**src/rtl/multicycle_control_pkg.sv**
```systemverilog
// Shared encodings for the multi-cycle LEGv8 control path: FSM states, opcode
// classes, opcode match constants, ALU selects and the Moore output decode.
package multicycle_control_pkg;

    typedef enum logic [3:0] {
        ST_IDLE     = 4'd0,
        ST_FETCH    = 4'd1,
        ST_DECODE   = 4'd2,
        ST_MEM_ADDR = 4'd3,
        ST_MEM_RD   = 4'd4,
        ST_MEM_WB   = 4'd5,
        ST_MEM_WR   = 4'd6,
        ST_R_EXEC   = 4'd7,
        ST_R_WB     = 4'd8,
        ST_CBZ_EXEC = 4'd9,
        ST_B_EXEC   = 4'd10,
        ST_ILLEGAL  = 4'd11,
        ST_TRAP     = 4'd12
    } state_e;

    typedef enum logic [2:0] {
        CLS_NONE = 3'd0,
        CLS_R    = 3'd1,
        CLS_LDUR = 3'd2,
        CLS_STUR = 3'd3,
        CLS_CBZ  = 3'd4,
        CLS_B    = 3'd5
    } op_class_e;

    localparam logic [10:0] OP_LDUR   = 11'b11111000010;
    localparam logic [10:0] OP_STUR   = 11'b11111000000;
    localparam logic [7:0]  OP_CBZ_HI = 8'b10110100;
    localparam logic [5:0]  OP_B_HI   = 6'b000101;
    localparam logic [3:0]  OP_R_MID  = 4'b0101;

    localparam logic [1:0] ALUOP_ADD    = 2'b00;
    localparam logic [1:0] ALUOP_PASS_B = 2'b01;
    localparam logic [1:0] ALUOP_RTYPE  = 2'b10;

    localparam logic [1:0] SRCB_REG  = 2'b00;
    localparam logic [1:0] SRCB_FOUR = 2'b01;
    localparam logic [1:0] SRCB_IMM  = 2'b10;
    localparam logic [1:0] SRCB_BR   = 2'b11;

    localparam logic [1:0] PCSRC_ALU    = 2'b00;
    localparam logic [1:0] PCSRC_ALUOUT = 2'b01;

    typedef struct packed {
        logic       pc_write;
        logic       pc_write_cond;
        logic       iord;
        logic       mem_read;
        logic       mem_write;
        logic       mem_to_reg;
        logic       reg_write;
        logic       reg2loc;
        logic       alu_src_a;
        logic [1:0] alu_src_b;
        logic [1:0] alu_op;
        logic [1:0] pc_source;
        logic       instr_done;
        logic       illegal;
    } ctrl_t;

    // Pure state-decoded outputs; handshake-gated terms are added in the top.
    function automatic ctrl_t moore_ctrl(input state_e s);
        ctrl_t c;
        c = '0;
        case (s)
            ST_FETCH: begin
                c.mem_read  = 1'b1;
                c.alu_src_b = SRCB_FOUR;
                c.alu_op    = ALUOP_ADD;
                c.pc_source = PCSRC_ALU;
            end
            ST_DECODE: begin
                c.alu_src_b = SRCB_BR;
                c.alu_op    = ALUOP_ADD;
            end
            ST_MEM_ADDR: begin
                c.alu_src_a = 1'b1;
                c.alu_src_b = SRCB_IMM;
                c.alu_op    = ALUOP_ADD;
            end
            ST_MEM_RD: begin
                c.iord     = 1'b1;
                c.mem_read = 1'b1;
            end
            ST_MEM_WB: begin
                c.reg_write  = 1'b1;
                c.mem_to_reg = 1'b1;
                c.instr_done = 1'b1;
            end
            ST_MEM_WR: begin
                c.iord      = 1'b1;
                c.mem_write = 1'b1;
                c.reg2loc   = 1'b1;
            end
            ST_R_EXEC: begin
                c.alu_src_a = 1'b1;
                c.alu_src_b = SRCB_REG;
                c.alu_op    = ALUOP_RTYPE;
            end
            ST_R_WB: begin
                c.reg_write  = 1'b1;
                c.instr_done = 1'b1;
            end
            ST_CBZ_EXEC: begin
                c.alu_src_a     = 1'b1;
                c.alu_src_b     = SRCB_REG;
                c.alu_op        = ALUOP_PASS_B;
                c.reg2loc       = 1'b1;
                c.pc_write_cond = 1'b1;
                c.pc_source     = PCSRC_ALUOUT;
                c.instr_done    = 1'b1;
            end
            ST_B_EXEC: begin
                c.pc_write   = 1'b1;
                c.pc_source  = PCSRC_ALUOUT;
                c.instr_done = 1'b1;
            end
            ST_ILLEGAL: begin
                c.illegal    = 1'b1;
                c.instr_done = 1'b1;
            end
            ST_TRAP: c.illegal = 1'b1;
            default: ;
        endcase
        return c;
    endfunction

endpackage

```
**src/rtl/multicycle_control_opcode_classifier.sv**
```systemverilog
// Combinational opcode classifier: IR[31:21] -> instruction class used by the
// main control FSM.
module multicycle_control_opcode_classifier
    import multicycle_control_pkg::*;
(
    input  logic [10:0] instr_op_i,
    output logic [2:0]  op_class_o
);

    always_comb begin
        op_class_o = CLS_NONE;
        if (instr_op_i[10] && (instr_op_i[7:4] == OP_R_MID) && (instr_op_i[2:0] == 3'b000))
            op_class_o = CLS_R;
        else if (instr_op_i == OP_LDUR)
            op_class_o = CLS_LDUR;
        else if (instr_op_i == OP_STUR)
            op_class_o = CLS_STUR;
        else if (instr_op_i[10:3] == OP_CBZ_HI)
            op_class_o = CLS_CBZ;
        else if (instr_op_i[10:5] == OP_B_HI)
            op_class_o = CLS_B;
    end

endmodule

```
**src/rtl/multicycle_control.sv**
```systemverilog
// Main control FSM for the multi-cycle LEGv8 datapath with a bounded memory wait.
// Define ILLEGAL_TRAP_EN to lock up in TRAP on undefined opcodes instead of NOP-ing.
module multicycle_control
    import multicycle_control_pkg::*;
#(
    parameter int MEM_WAIT_MAX = 15
) (
    input  logic        clk,
    input  logic        reset,
    input  logic [10:0] instr_op,
    input  logic        mem_ready,
    output logic        PCWrite,
    output logic        PCWriteCond,
    output logic        IorD,
    output logic        MemRead,
    output logic        MemWrite,
    output logic        IRWrite,
    output logic        MemtoReg,
    output logic        RegWrite,
    output logic        Reg2Loc,
    output logic        ALUSrcA,
    output logic [1:0]  ALUSrcB,
    output logic [1:0]  ALUOp,
    output logic [1:0]  PCSource,
    output logic        instr_done,
    output logic        mem_err,
    output logic        illegal
);

    localparam logic [7:0] WAIT_LAST = 8'(MEM_WAIT_MAX - 1);

    state_e     state_q, state_d;
    op_class_e  cls_q, cls_d, cls_now;
    logic [7:0] wait_q, wait_d;
    ctrl_t      ctrl_q;
    logic [2:0] cls_bits;
    logic       waiting, timeout, fetch_done;

    multicycle_control_opcode_classifier u_classifier (
        .instr_op_i (instr_op),
        .op_class_o (cls_bits)
    );

    assign cls_now    = op_class_e'(cls_bits);
    assign waiting    = (state_q == ST_FETCH) || (state_q == ST_MEM_RD) || (state_q == ST_MEM_WR);
    // mem_ready wins over an expiring wait in the same cycle.
    assign timeout    = waiting && !mem_ready && (wait_q == WAIT_LAST);
    assign fetch_done = (state_q == ST_FETCH) && mem_ready;

    always_comb begin
        // NOTE: every variable gets a default before the case so no path leaves it unassigned (no latch).
        state_d = state_q;
        cls_d   = cls_q;
        case (state_q)
            ST_IDLE:   state_d = ST_FETCH;
            ST_FETCH:  if (mem_ready) state_d = ST_DECODE;
            ST_DECODE: begin
                cls_d = cls_now;
                case (cls_now)
                    CLS_R:             state_d = ST_R_EXEC;
                    CLS_LDUR, CLS_STUR: state_d = ST_MEM_ADDR;
                    CLS_CBZ:           state_d = ST_CBZ_EXEC;
                    CLS_B:             state_d = ST_B_EXEC;
`ifdef ILLEGAL_TRAP_EN
                    default:           state_d = ST_TRAP;
`else
                    default:           state_d = ST_ILLEGAL;
`endif
                endcase
            end
            ST_MEM_ADDR: state_d = (cls_q == CLS_LDUR) ? ST_MEM_RD : ST_MEM_WR;
            ST_MEM_RD:   if (mem_ready) state_d = ST_MEM_WB;
            ST_MEM_WR:   if (mem_ready) state_d = ST_FETCH;
            ST_R_EXEC:   state_d = ST_R_WB;
            ST_TRAP:     state_d = ST_TRAP;
            default:     state_d = ST_FETCH;
        endcase
        if (timeout)
            state_d = ST_FETCH;
        wait_d = (waiting && !mem_ready && !timeout) ? wait_q + 8'd1 : 8'd0;
    end

    // Moore outputs are registered from the next state so they line up with state_q.
    always_ff @(posedge clk or posedge reset) begin
        if (reset) begin
            state_q <= ST_IDLE;
            cls_q   <= CLS_NONE;
            wait_q  <= 8'd0;
            ctrl_q  <= '0;
        end else begin
            // NOTE: sequential state uses non-blocking assignments so all registers update from pre-edge values.
            state_q <= state_d;
            cls_q   <= cls_d;
            wait_q  <= wait_d;
            ctrl_q  <= moore_ctrl(state_d);
        end
    end

    assign PCWrite     = ctrl_q.pc_write | fetch_done;
    assign PCWriteCond = ctrl_q.pc_write_cond;
    assign IorD        = ctrl_q.iord;
    assign MemRead     = ctrl_q.mem_read;
    assign MemWrite    = ctrl_q.mem_write;
    assign IRWrite     = fetch_done;
    assign MemtoReg    = ctrl_q.mem_to_reg;
    assign RegWrite    = ctrl_q.reg_write;
    assign Reg2Loc     = ctrl_q.reg2loc |
                         ((state_q == ST_DECODE) && ((cls_now == CLS_STUR) || (cls_now == CLS_CBZ)));
    assign ALUSrcA     = ctrl_q.alu_src_a;
    assign ALUSrcB     = ctrl_q.alu_src_b;
    assign ALUOp       = ctrl_q.alu_op;
    assign PCSource    = ctrl_q.pc_source;
    assign instr_done  = ctrl_q.instr_done | ((state_q == ST_MEM_WR) && mem_ready);
    assign mem_err     = timeout;
    assign illegal     = ctrl_q.illegal;

endmodule

```
**config.mk**
```make
export PLATFORM = ihp-sg13g2
export DESIGN_NAME = multicycle_control
export DESIGN_NICKNAME = d
export VERILOG_FILES = /design/src/rtl/multicycle_control_pkg.sv /design/src/rtl/multicycle_control_opcode_classifier.sv /design/src/rtl/multicycle_control.sv
export SDC_FILE = /design/constraint.sdc
export NUM_CORES = 1
export LEC_CHECK = 0
export ABC_AREA = 1
export BUFFER_PORTS_ARGS = -buffer_cell sg13g2_buf_4
export CAP_MARGIN = 10
export CORE_UTILIZATION = 46
export DETAILED_ROUTE_END_ITERATION = 12
export PLACE_DENSITY_LB_ADDON = 0.1
export SKIP_CTS_REPAIR_TIMING = 1
export SYNTH_ARGS = -nofsm -noshare
export SYNTH_HDL_FRONTEND = slang
export SYNTH_HIERARCHICAL = 1
export SYNTH_SLANG_ARGS = --single-unit
```
**constraint.sdc**
```tcl
create_clock -name clk -period 1.9 [get_ports clk]
set_clock_uncertainty 0.05 [all_clocks]
set_input_delay 0.475 -clock clk [delete_from_list [all_inputs] [get_ports clk]]
set_output_delay 0.475 -clock clk [all_outputs]
set_load 0.005 [all_outputs]
```
; ---- Word-level counts from Yosys, hierarchy flattened
; Index checks and enable logic that the tools add are counted.
; Widths: inputs -> output; s select.
[totals]
reg_bits = 32
word_cells = 101
[op_classes]
n_addsub = 1
eq_ne = 31
muxes = 26
bitwise = 3
reduce_logical = 23
[ops]
columns = operator, n
row1 = $eq 4x3->1 const B, 8
row2 = $pmux 4 s7, 1
row3 = $eq 4x4->1 const B, 6
row4 = $eq 11x11->1 const B, 2
row5 = $pmux 4 s5, 1
row6 = $eq 4x2->1 const B, 4
row7 = $mux 4, 4
row8 = $pmux 4 s4, 1
row9 = $mux 3, 5
row10 = $reduce_or 2->1, 7
row11 = $mux 1, 12
row12 = $eq 3x2->1 const B, 3
row13 = $add 8x1->8 const B, 1
row14 = $eq 4x1->1 const B, 2
row15 = $eq 8x4->1 const B, 1
row16 = $eq 8x8->1 const B, 1
row17 = $logic_and 1x1->1, 8
row18 = $mux 8, 1
row19 = $eq 3x3->1 const B, 2
row20 = $eq 6x3->1 const B, 1
row21 = $reduce_or 5->1, 1
row22 = $eq 3x1->1 const B, 1
row23 = $logic_not 3->1, 1
row24 = $logic_or 1x1->1, 3
row25 = other kinds (4), 7

; ---- Longest topological paths before layout
; Gate-level depths: netlist (run 1).
[depth]
depth_word = 14
ltp_mapped = 16

; ---- Cells and area by module
; Netlist (run 1), hierarchy kept.
[modules_own_cells]
columns = mod, instances, cells_each, area_per_inst_um2, seq_area_each_um2
row1 = multicycle_control, 1, 184, 2670.8, 1469.7
row2 = multicycle_control_opcode_classifier, 1, 37, 332.0, 0.0

; ---- Worst setup path after synthesis (run 1)
; Ideal clock, no wire load.
[synth_timing]
path_kind = input port to output port
start = input instr_op[5]
end = output Reg2Loc
t_arrival_ns = 1.049
t_required_ns = 1.375
slack_ns = 0.326
path_stages = 9
path_buffers = 0
path_cell_list = inv_4 -> nor2_2 -> nor2b_2 -> nor2_1 -> nand2_1 -> nor2_1 -> nand2_1 -> nand2_1 -> a21o_1
[synth_via]
elab_chain_cells = 10
elab_cells_between_ends = 17
classes_between = eq/ne: 7 / mux: 5 / bitwise: 1 / reduce/logical: 4
[synth_rtl]
columns = element, line
row1 = from (decl), multicycle_control.sv:10  ; input logic [10:0] instr_op,
row2 = $eq 6x3->1, multicycle_control_opcode_classifier.sv:20  ; else if (instr_op_i[10:5] == OP_B_HI)
row3 = $mux 3, multicycle_control_opcode_classifier.sv:20
row4 = $mux 3, multicycle_control_opcode_classifier.sv:18  ; else if (instr_op_i[10:3] == OP_CBZ_HI)
row5 = $mux 3, multicycle_control_opcode_classifier.sv:16  ; else if (instr_op_i == OP_STUR)
row6 = $mux 3, multicycle_control_opcode_classifier.sv:14  ; else if (instr_op_i == OP_LDUR)
row7 = $mux 3 *, multicycle_control_opcode_classifier.sv:12  ; if (instr_op_i[10] && (instr_op_i[7:4] == OP_R_MID) && (instr_op_i[2:0] == 3'b000))
row8 = net cls_bits[0], multicycle_control.sv:36  ; logic [2:0] cls_bits;
row9 = $eq 3x2->1 or $eq 3x3->1 (tied branches), multicycle_control.sv:108  ; ((state_q == ST_DECODE) && ((cls_now == CLS_STUR) || (cls_now == CLS_CBZ)));
row10 = $logic_or 1x1->1 *, multicycle_control.sv:108
row11 = $logic_and 1x1->1 *, multicycle_control.sv:108
row12 = $or 1x1->1 *, multicycle_control.sv:107  ; assign Reg2Loc = ctrl_q.reg2loc |
row13 = to (decl), multicycle_control.sv:20  ; output logic Reg2Loc,
; Mark *: on every way through the listed nets, which the timed path passes. The rest lies on a longest branch.

; ---- Worst setup path in the final report (run 1)
; Ends and elaborated chain as after synthesis.

==> results of run 1 <==
-- worst max-delay path, cell delays in order --
cell,delay (ns)
buf_4,0.06
inv_4,0.03
nor2_2,0.03
nor2b_2,0.08
nor2_1,0.08
nand2_2,0.09
nor2_1,0.09
nand2_1,0.08
nand2_1,0.04
a21o_1,0.10
buf_4,0.09
-- state kept, by name, indices dropped and copies added, names as in the netlist --
signal	cells
MemWrite	1
MemRead	1
wait_q	8
illegal	1
ALUOp	1
PCSource	1
ctrl_q	3
ALUSrcA	1
state_q	4
ALUSrcB	2
cls_q	3
RegWrite	1
IorD	1
MemtoReg	1
PCWriteCond	1
-- per-stage QoR --
| stage | instance area, um2 | hold WS, ns | setup slack (ns) |
|---|---|---|---|
| floorplan | 3000 | 0.209 | 0.326 |
| global placement | 3440 | 0.232 | 0.122 |
| detailed placement | 3440 | 0.232 | 0.0978 |
| CTS | 3580 | 0.243 | 0.0928 |
| global route | 3580 | 0.272 | 0.0218 |
| finish | 3580 | 0.238 | 0.130 |
-- cell families after synthesis --
logic type	synth area share (%)
buf+inv	10.1
xor+xnor	0.483
flops	48.9
mux	0.604
compound gates	3.02
simple gates	36.6
other cells	0.242
-- area by class of cell --
class                           instances  share of cell area [%]
Sequential cell                        30                    41.0
Multi-Input combinational cell        142                    34.2
Tie cell                                1                   0.203
Timing Repair Buffer                   36                    13.6
Inverter                               41                    6.99
Clock inverter                          2                   0.304
Clock buffer                            9                    3.65
-- how the worst max path moves through the flow --
stage,depth (start not counted),from,slack [ns],to
floorplan,9,instr_op[5],0.33,Reg2Loc
global placement,16,instr_op[5],0.12,illegal
detailed placement,11,instr_op[5],0.1,Reg2Loc
CTS,11,instr_op[5],0.09,Reg2Loc
global route,12,instr_op[10],0.02,Reg2Loc
finish,11,instr_op[5],0.13,Reg2Loc
-- placed cells by master, fill, tap and decap left out, types with 2 or more instances in the layout --
cell and n:
nor2_1 40, buf_4 40, nand2_1 39, inv_1 34, dfrbpq_1 30, nand3_1 15, nand2_2 11, nor2_2 8
nor3_1 8, inv_2 6, nand2b_1 4, o21ai_1 4, buf_1 4, a21oi_1 3, inv_4 3, nor3_2 2
nor2b_2 2
-- power groups by stage --
stage | Combinational, uW | Clock [uW] | Sequential [uW]
after detailed placement | 638 | 0 | 1170
after global placement | 641 | 0 | 1170
after floorplan | 407 | 0 | 1150
after CTS | 642 | 328 | 1160
final | 633 | 319 | 1160
after global routing | 722 | 351 | 1170
-- layer usage --
layer	wire, um	vias up	GRT usage [%]
Metal5	0	-	0
Metal4	14	0	0
Metal2	2410	575	12.4
Metal1	-	769	-
Metal3	2280	6	9.66
==> impl_results.md, run 1 <==
* Critical Path AT at 1.24 ns
* CTS Buffer Depth at 2
* ANT nets after route at 0
* Max-Cap Viols at 0
* Hold EP: wait_q[0]
* Clk root buf: buf_4
* Synthesized area per cell at 13.6 um2
* Layout cell share with drive strength beyond 1 at 28.4%
* Drt via density at 5.17
* Layout area overhead at 19.3%
* Clock Power Share at 15.1%
* Syn Nets at 235
* Initial Utilization at 47.2%
* DIE HEIGHT at 116 um
* Relative slew margins at 91.4%
* Mapped Cells at 221
* Leakage dissipation at 0.189 uW
* Reg power frac at 54.9%
* Net switching power at 556 uW
* DIE AREA at 0.0134 mm2
* Placed cells at 250
* Comb pwr share at 30.0%
* Final hold vios at 0
* Total power at 2110 uW
* Final layout net count at 275
* Setup TNS at 0 ns
* CTS tree: done
* Number of CTS-inserted buffers at 9
* Finish-stage setup viols at 0
* Crit share post-route at 93.2%
* Share of the synthesized area in the top cell type at 48.9%
* IO Port Bufs at 31
* H-tree depth at 3
* Sw frac at 26.4%
* RSZ-0062 raised after global routing: false
* Post-synth top cells: nand2_1, nor2_1, inv_1
* Post-layout util at 56.3%
* Worst reg-to-reg path cell count at 9
* Vias in the first global route at 1450
* Worst skew pair latency at 0.22 ns
* Fillers at 381
* WS Path Type: in2out
* Core Region at 0.00636 mm2
* # IOs at 33
* Top cells by area, synth: dfrbpq_1, nand2_1, nor2_1
* Internal at 1550 uW
* DRC Markers at 0
* Reg2reg start: state_q[2]
* Largest net degree at the start of global routing at 9
* Critical Path Start Type: input port
* Post-detail-place hpwl at 3840 um
* Outcome: finished, final reports clean
* Area taken by multi-input logic gates at 0.00123 mm2
* TritonRoute pass-1 iters at 3
* Worst slew pin tran at 0.216 ns
* GPL Wtd Cong at 0.490
* Flop2flop setup slack at 0.62 ns
* Slew Limit Fails at 0
* Iteration-0 DRC Markers at 41
* Reg clk slew, reported paths at 0.03 ns
* Register area share after synthesis at 48.9%
* Max Fclk at 0.565 GHz
* Rows at 21
* Total grt overflow at 0
* Storage element area at 0.00147 mm2
* RR Endpoint: ALUSrcA
* Final min period at 1.77 ns
* Synth cell types at 24
* CP max FO at 5
* CP required at 1.37 ns
* Antenna violations before repair at 0
* Power Density at 589 mW/mm2
* Area leader, netlist: dfrbpq_1
* Via Count at 1350
* Non-filler cells, final at 261
* N_diodes at 0
* Hold_sp: wait_q[0]
* VDD IR max at 5780 uV
* Tapcell count at 0
* Gr usage total at 5.44%
* Worst Hold Class: reg2reg
* CP endpoint kind: output pin
* Hold path cells at 1
* Yosys warns at 4
* Final wirelength at 4710 um
* #FFs+latches synth at 30
* Chip width at 116 um
* Synthesized cell area at 0.00300 mm2
* Top FF cell, synth: dfrbpq_1
* Max-fanout violation count at 0
* Routed wire per std cell at 18.0 um
* First-pass GRT wire length at 8170 um
* Clock Sinks at 30
Power figures use the tool's default switching activity.
==> inputs of run 2 (changes only) <==
==> constraint.sdc (replaced) <==
create_clock -name clk -period 1.9 [get_ports clk]
set_clock_uncertainty 0.05 [all_clocks]
set_input_delay 0.38 -clock clk [delete_from_list [all_inputs] [get_ports clk]]
set_output_delay 0.38 -clock clk [all_outputs]
set_load 0.005 [all_outputs]
==> run 2 against run 1 <==
Against the previous run:
- count of clock-buffer cells in the layout unchanged
- largest power group unchanged
- final area decreased by 0.15%
- clock power about the same
- combinational power about the same
- power about the same
- critical path depth unchanged
- global-route usage decreased by 0.11 points
- largest cell class unchanged
- non-clock buffer count unchanged
- flip-flop and latch count unchanged
- die area unchanged
==> impl_results.md, run 2 (same netlist as run 1, synthesis figures left out) <==
* Design Area, Final at 0.00358 mm2
* Vias in the first global route at 1414
* Initial Utilization at 47.2%
* CP required at 1.47 ns
* # IOs at 33
* Reg clk slew, reported paths at 0.04 ns
* Outcome: finished, final reports clean
* WS Path Type: in2out
* Cells along the critical path: buf_4, inv_4, nor2_2, nor2b_2, nor2_1, nand2_1, nor2_1, nand2_1, nand2_1, a21o_1, buf_4
* Rows at 21
* Area taken by multi-input logic gates at 0.00122 mm2
* Setup TNS at 0 ns
* DRC Markers at 0
* Crit-path slowest cell: nand2_1
* Commonest non-fill, non-tap cells in the layout: nand2_1, nor2_1, buf_4
* Total grt overflow at 0
* Crit share post-route at 85.0%
* Largest net degree at the start of global routing at 9
* Final wirelength at 4820 um
* Delay-heaviest family, CP: simple AND/OR/NAND/NOR gates
* Worst skew pair latency at 0.22 ns
* DIE HEIGHT at 116 um
* Power Density at 590 mW/mm2
* ANT nets after route at 0
* First-pass GRT wire length at 7920 um
* Gr usage total at 5.33%
* Layout area overhead at 19.2%
* CTS tree: done
* CP peak stage delay at 0.12 ns
* Most flops, register: wait_q
* Max-fanout violation count at 0
* Crit-path most repeated cell: nand2_1
* Routed wire per std cell at 18.5 um
* Post-detail-place hpwl at 3930 um
* Clk root buf: buf_4
* Flop2flop setup slack at 0.59 ns
* H-tree depth at 3
* Relative slew margins at 90.9%
* Core Region at 0.00636 mm2
* Antenna violations before repair at 0
* Leakage dissipation at 0.191 uW
* Max Fclk at 0.619 GHz
* CP max FO at 5
* CP endpoint kind: output pin
* VDD IR max at 6140 uV
* Worst slew pin tran at 0.228 ns
* Storage element area at 0.00147 mm2
* Registers with the most flip-flops: wait_q x8, state_q x4
* Number of CTS-inserted buffers at 9
* N_diodes at 0
* Critical Path Start Type: input port
* Final hold vios at 0
* DIE AREA at 0.0134 mm2
* Final min period at 1.62 ns
* Critical Path AT at 1.19 ns
* WP buf/inv at 3
* Post-layout util at 56.2%
* Final layout net count at 275
* Worst Hold Class: reg2reg
* Iteration-0 DRC Markers at 62
* Max reg flops at 8
* Fillers at 371
* Drt via density at 5.09
* Tapcell count at 0
* Layout cell share with drive strength beyond 1 at 27.6%
* Finish-stage setup viols at 0
* TritonRoute pass-1 iters at 4
* CTS Buffer Depth at 2
* Slew Limit Fails at 0
* Max-Cap Viols at 0
* IO Port Bufs at 31
* GPL Wtd Cong at 0.491
* Clock Sinks at 30
* RSZ-0062 raised after global routing: false
* Chip width at 116 um
* Via Count at 1329
* Placed cell area at 0.00344 mm2
-- run 2: cell types whose count changed in the layout (fill, tap and decap cells not counted) --
| cell | previous run | this run |
|---|---|---|
| nand2_1 | 39 | 40 |
| buf_2 | 1 | 0 |
| buf_1 | 4 | 5 |
| nand2_2 | 11 | 10 |
-- run 2: cell type report --
type                            count  area share, %
Sequential cell                    30           41.1
Clock inverter                      2          0.304
Timing Repair Buffer               36           13.6
Inverter                           41           7.00
Tie cell                            1          0.203
Multi-Input combinational cell    142           34.2
Clock buffer                        9           3.65
-- run 2: path summary, 6_finish.rpt --
| kind | startpoint | end | cells past startpoint |
|---|---|---|---|
| worst max-delay path | instr_op[5] | Reg2Loc | 11 |
| worst min-delay path | cls_q[1] | cls_q[1] | 2 |
| worst max register to register | state_q[0] | illegal | 10 |
| worst min register to register | cls_q[1] | cls_q[1] | 2 |
| max in group asynchronous | reset | wait_q[0] | 3 |
| min in group asynchronous | reset | RegWrite | 2 |
-- run 2: where the power goes --
part           internal (uW)  switching [uW]
Combinational            275             360
Clock                    176             140
Sequential              1100            60.5
Total                   1550             561
-- run 2: stage by stage --
stage / worst slack (ns) / total power, uW / std cells / hold slack, ns
after floorplan: 0.492 / 1560 / 221 / 0.209
after global routing: 0.174 / 2240 / 261 / 0.269
after CTS: 0.283 / 2130 / 261 / 0.246
after global placement: 0.190 / 1810 / 250 / 0.230
final: 0.285 / 2110 / 261 / 0.241
after detailed placement: 0.197 / 1810 / 250 / 0.235
-- run 2: worst min-delay path, delay by kind of cell, from the launching register on --
kind             cells  cell delay [ns]
AND/OR/NAND/NOR      1             0.04
flip-flops           1             0.18
AO/OA/AOI/OAI        1             0.04
-- run 2: metal layers --
layer	vias up	track usage, %	wire, um
Metal1	764	-	-
Metal2	555	13.0	2550
Metal3	10	8.88	2240
Metal4	0	0	31
Metal5	-	0	0
==> inputs of run 3 (changes only) <==
- CELL_PAD_IN_SITES_DETAIL_PLACEMENT: not set -> 1
- CELL_PAD_IN_SITES_GLOBAL_PLACEMENT: not set -> 2
- CORE_UTILIZATION: 46 -> 34
- PLACE_DENSITY: not set -> 0.87
- PLACE_DENSITY_LB_ADDON: 0.1 -> not set
==> run 3 against run 2 <==
Against the previous run:
- flip-flop and latch count is the same
- via count grew 7.4%
- clock power grew 3%
- highest routed layer unchanged
==> impl_results.md, run 3 (same netlist as run 1, synthesis figures left out) <==
* Routed wire per std cell at 21.0 um
* Gr usage total at 5.28%
* Worst slew pin tran at 0.273 ns
* Cells along the critical path: buf_4, inv_4, nor2_2, nor2b_2, nor2_1, nand2_1, nor2_1, nand2_1, nand2_1, a21o_1, buf_4
* Power Density at 593 mW/mm2
* TritonRoute pass-1 iters at 3
* Hold EP: cls_q[2]
* DRC Markers at 0
* VDD IR max at 5960 uV
* Setup TNS at 0 ns
* CTS tree: done
* Max-fanout violation count at 0
* Most flops, register: wait_q
* Relative slew margins at 89.1%
* Commonest non-fill, non-tap cells in the layout: nand2_1, nor2_1, buf_4
* Hold path cells at 2
* GPL Wtd Cong at 0.480
* H-tree depth at 3
* Max reg flops at 8
* Reg2reg start: state_q[0]
* Finish-stage setup viols at 0
* Post-layout util at 42.2%
* Chip width at 129 um
* Layout cell share with drive strength beyond 1 at 27.5%
* WS Path Type: in2out
* Rows at 24
* Placed cells at 251
* Tapcell count at 0
* CTS Buffer Depth at 2
* Via Count at 1427
* Clock Sinks at 30
* IO Port Bufs at 31
* Crit-path slowest cell: nand2_1
* Iteration-0 DRC Markers at 55
* Delay-heaviest family, CP: simple AND/OR/NAND/NOR gates
* Largest net degree at the start of global routing at 9
* Hold_sp: cls_q[2]
* CP peak stage delay at 0.12 ns
* Fillers at 630
* Drt via density at 5.45
* Placed cell area at 0.00344 mm2
* CP required at 1.47 ns
* Crit share post-route at 85.4%
* # IOs at 33
* Worst reg-to-reg path cell count at 8
* First-pass GRT wire length at 9440 um
* Total grt overflow at 0
* CP max FO at 5
* Crit-path most repeated cell: nand2_1
* Reg clk slew, reported paths at 0.04 ns
* Final layout net count at 276
* Antenna violations before repair at 0
* Layout area overhead at 19.4%
* Max Fclk at 0.616 GHz
* ANT nets after route at 0
* RR Endpoint: ctrl_q[9]
* Design Area, Final at 0.00359 mm2
* Final hold vios at 0
* Post-detail-place hpwl at 4460 um
* Outcome: finished, final reports clean
* Final wirelength at 5510 um
* CP endpoint kind: output pin
* Final setup margin at 0.277 ns
* Vias in the first global route at 1598
* Flop2flop setup slack at 0.56 ns
* Leakage dissipation at 0.298 uW
* Critical Path Start Type: input port
* WP buf/inv at 3
* DIE HEIGHT at 129 um
* Clk root buf: buf_4
* Non-filler cells, final at 262
* Worst skew pair latency at 0.22 ns
* Final min period at 1.62 ns
* Number of CTS-inserted buffers at 9
* Worst Hold Class: reg2reg
* N_diodes at 0
* Core Region at 0.00849 mm2
* Initial Utilization at 35.4%
* Setup WS pre-CTS at 0.164 ns
* Slew Limit Fails at 0
* DIE AREA at 0.0166 mm2
* Registers with the most flip-flops: wait_q x8, state_q x4
* RSZ-0062 raised after global routing: false
* Max-Cap Viols at 0
* Critical Path AT at 1.19 ns
==> run 3: cell types whose count changed in the layout (fill, tap and decap cells not counted) <==
cell   before  now
buf_1       5    6
==> run 3: worst max path at each step <==
| stage | cells after the start | from | endpoint |
|---|---|---|---|
| 4_1_cts | 11 | instr_op[5] | Reg2Loc |
| 6_report | 11 | instr_op[5] | Reg2Loc |
| 3_5_place_dp | 16 | instr_op[5] | illegal |
| 3_3_place_gp | 16 | instr_op[5] | illegal |
| 5_1_grt | 11 | instr_op[5] | Reg2Loc |
| 2_1_floorplan | 15 | instr_op[5] | illegal |
==> run 3: tightest hold or removal path, cell delays in order (launching register included) <==
cell and delay [ns]:
dfrbpq_1 0.18, nand2_1 0.04, o21ai_1 0.04
==> run 3: layer usage <==
layer	global-route usage, %	wire length [um]
Metal5	0	0
Metal4	0	51
Metal3	8.87	2580
Metal2	12.7	2870
==> run 3: layout make-up <==
class,count,area [um2],share of cell area [%]
tie cells,1,7.26,0.202
clock inverters,2,10.9,0.304
clock buffers,9,131,3.64
multi-input cells,142,1220,34.1
flip-flops and latches,30,1470,41.0
inverters,41,250,6.98
repair buffers,37,494,13.8
==> run 3: where the power goes <==
part	internal [uW]	total [uW]	switching (uW)
sequential	1100	1160	63.1
combinational	271	638	367
clock	176	326	150
==> run 3: stage by stage <==
step	power, uW	hold slack (ns)
final	2120	0.242
after global placement	1810	0.227
after floorplan	1560	0.209
after detailed placement	1820	0.234
after CTS	2160	0.246
after global routing	2280	0.276
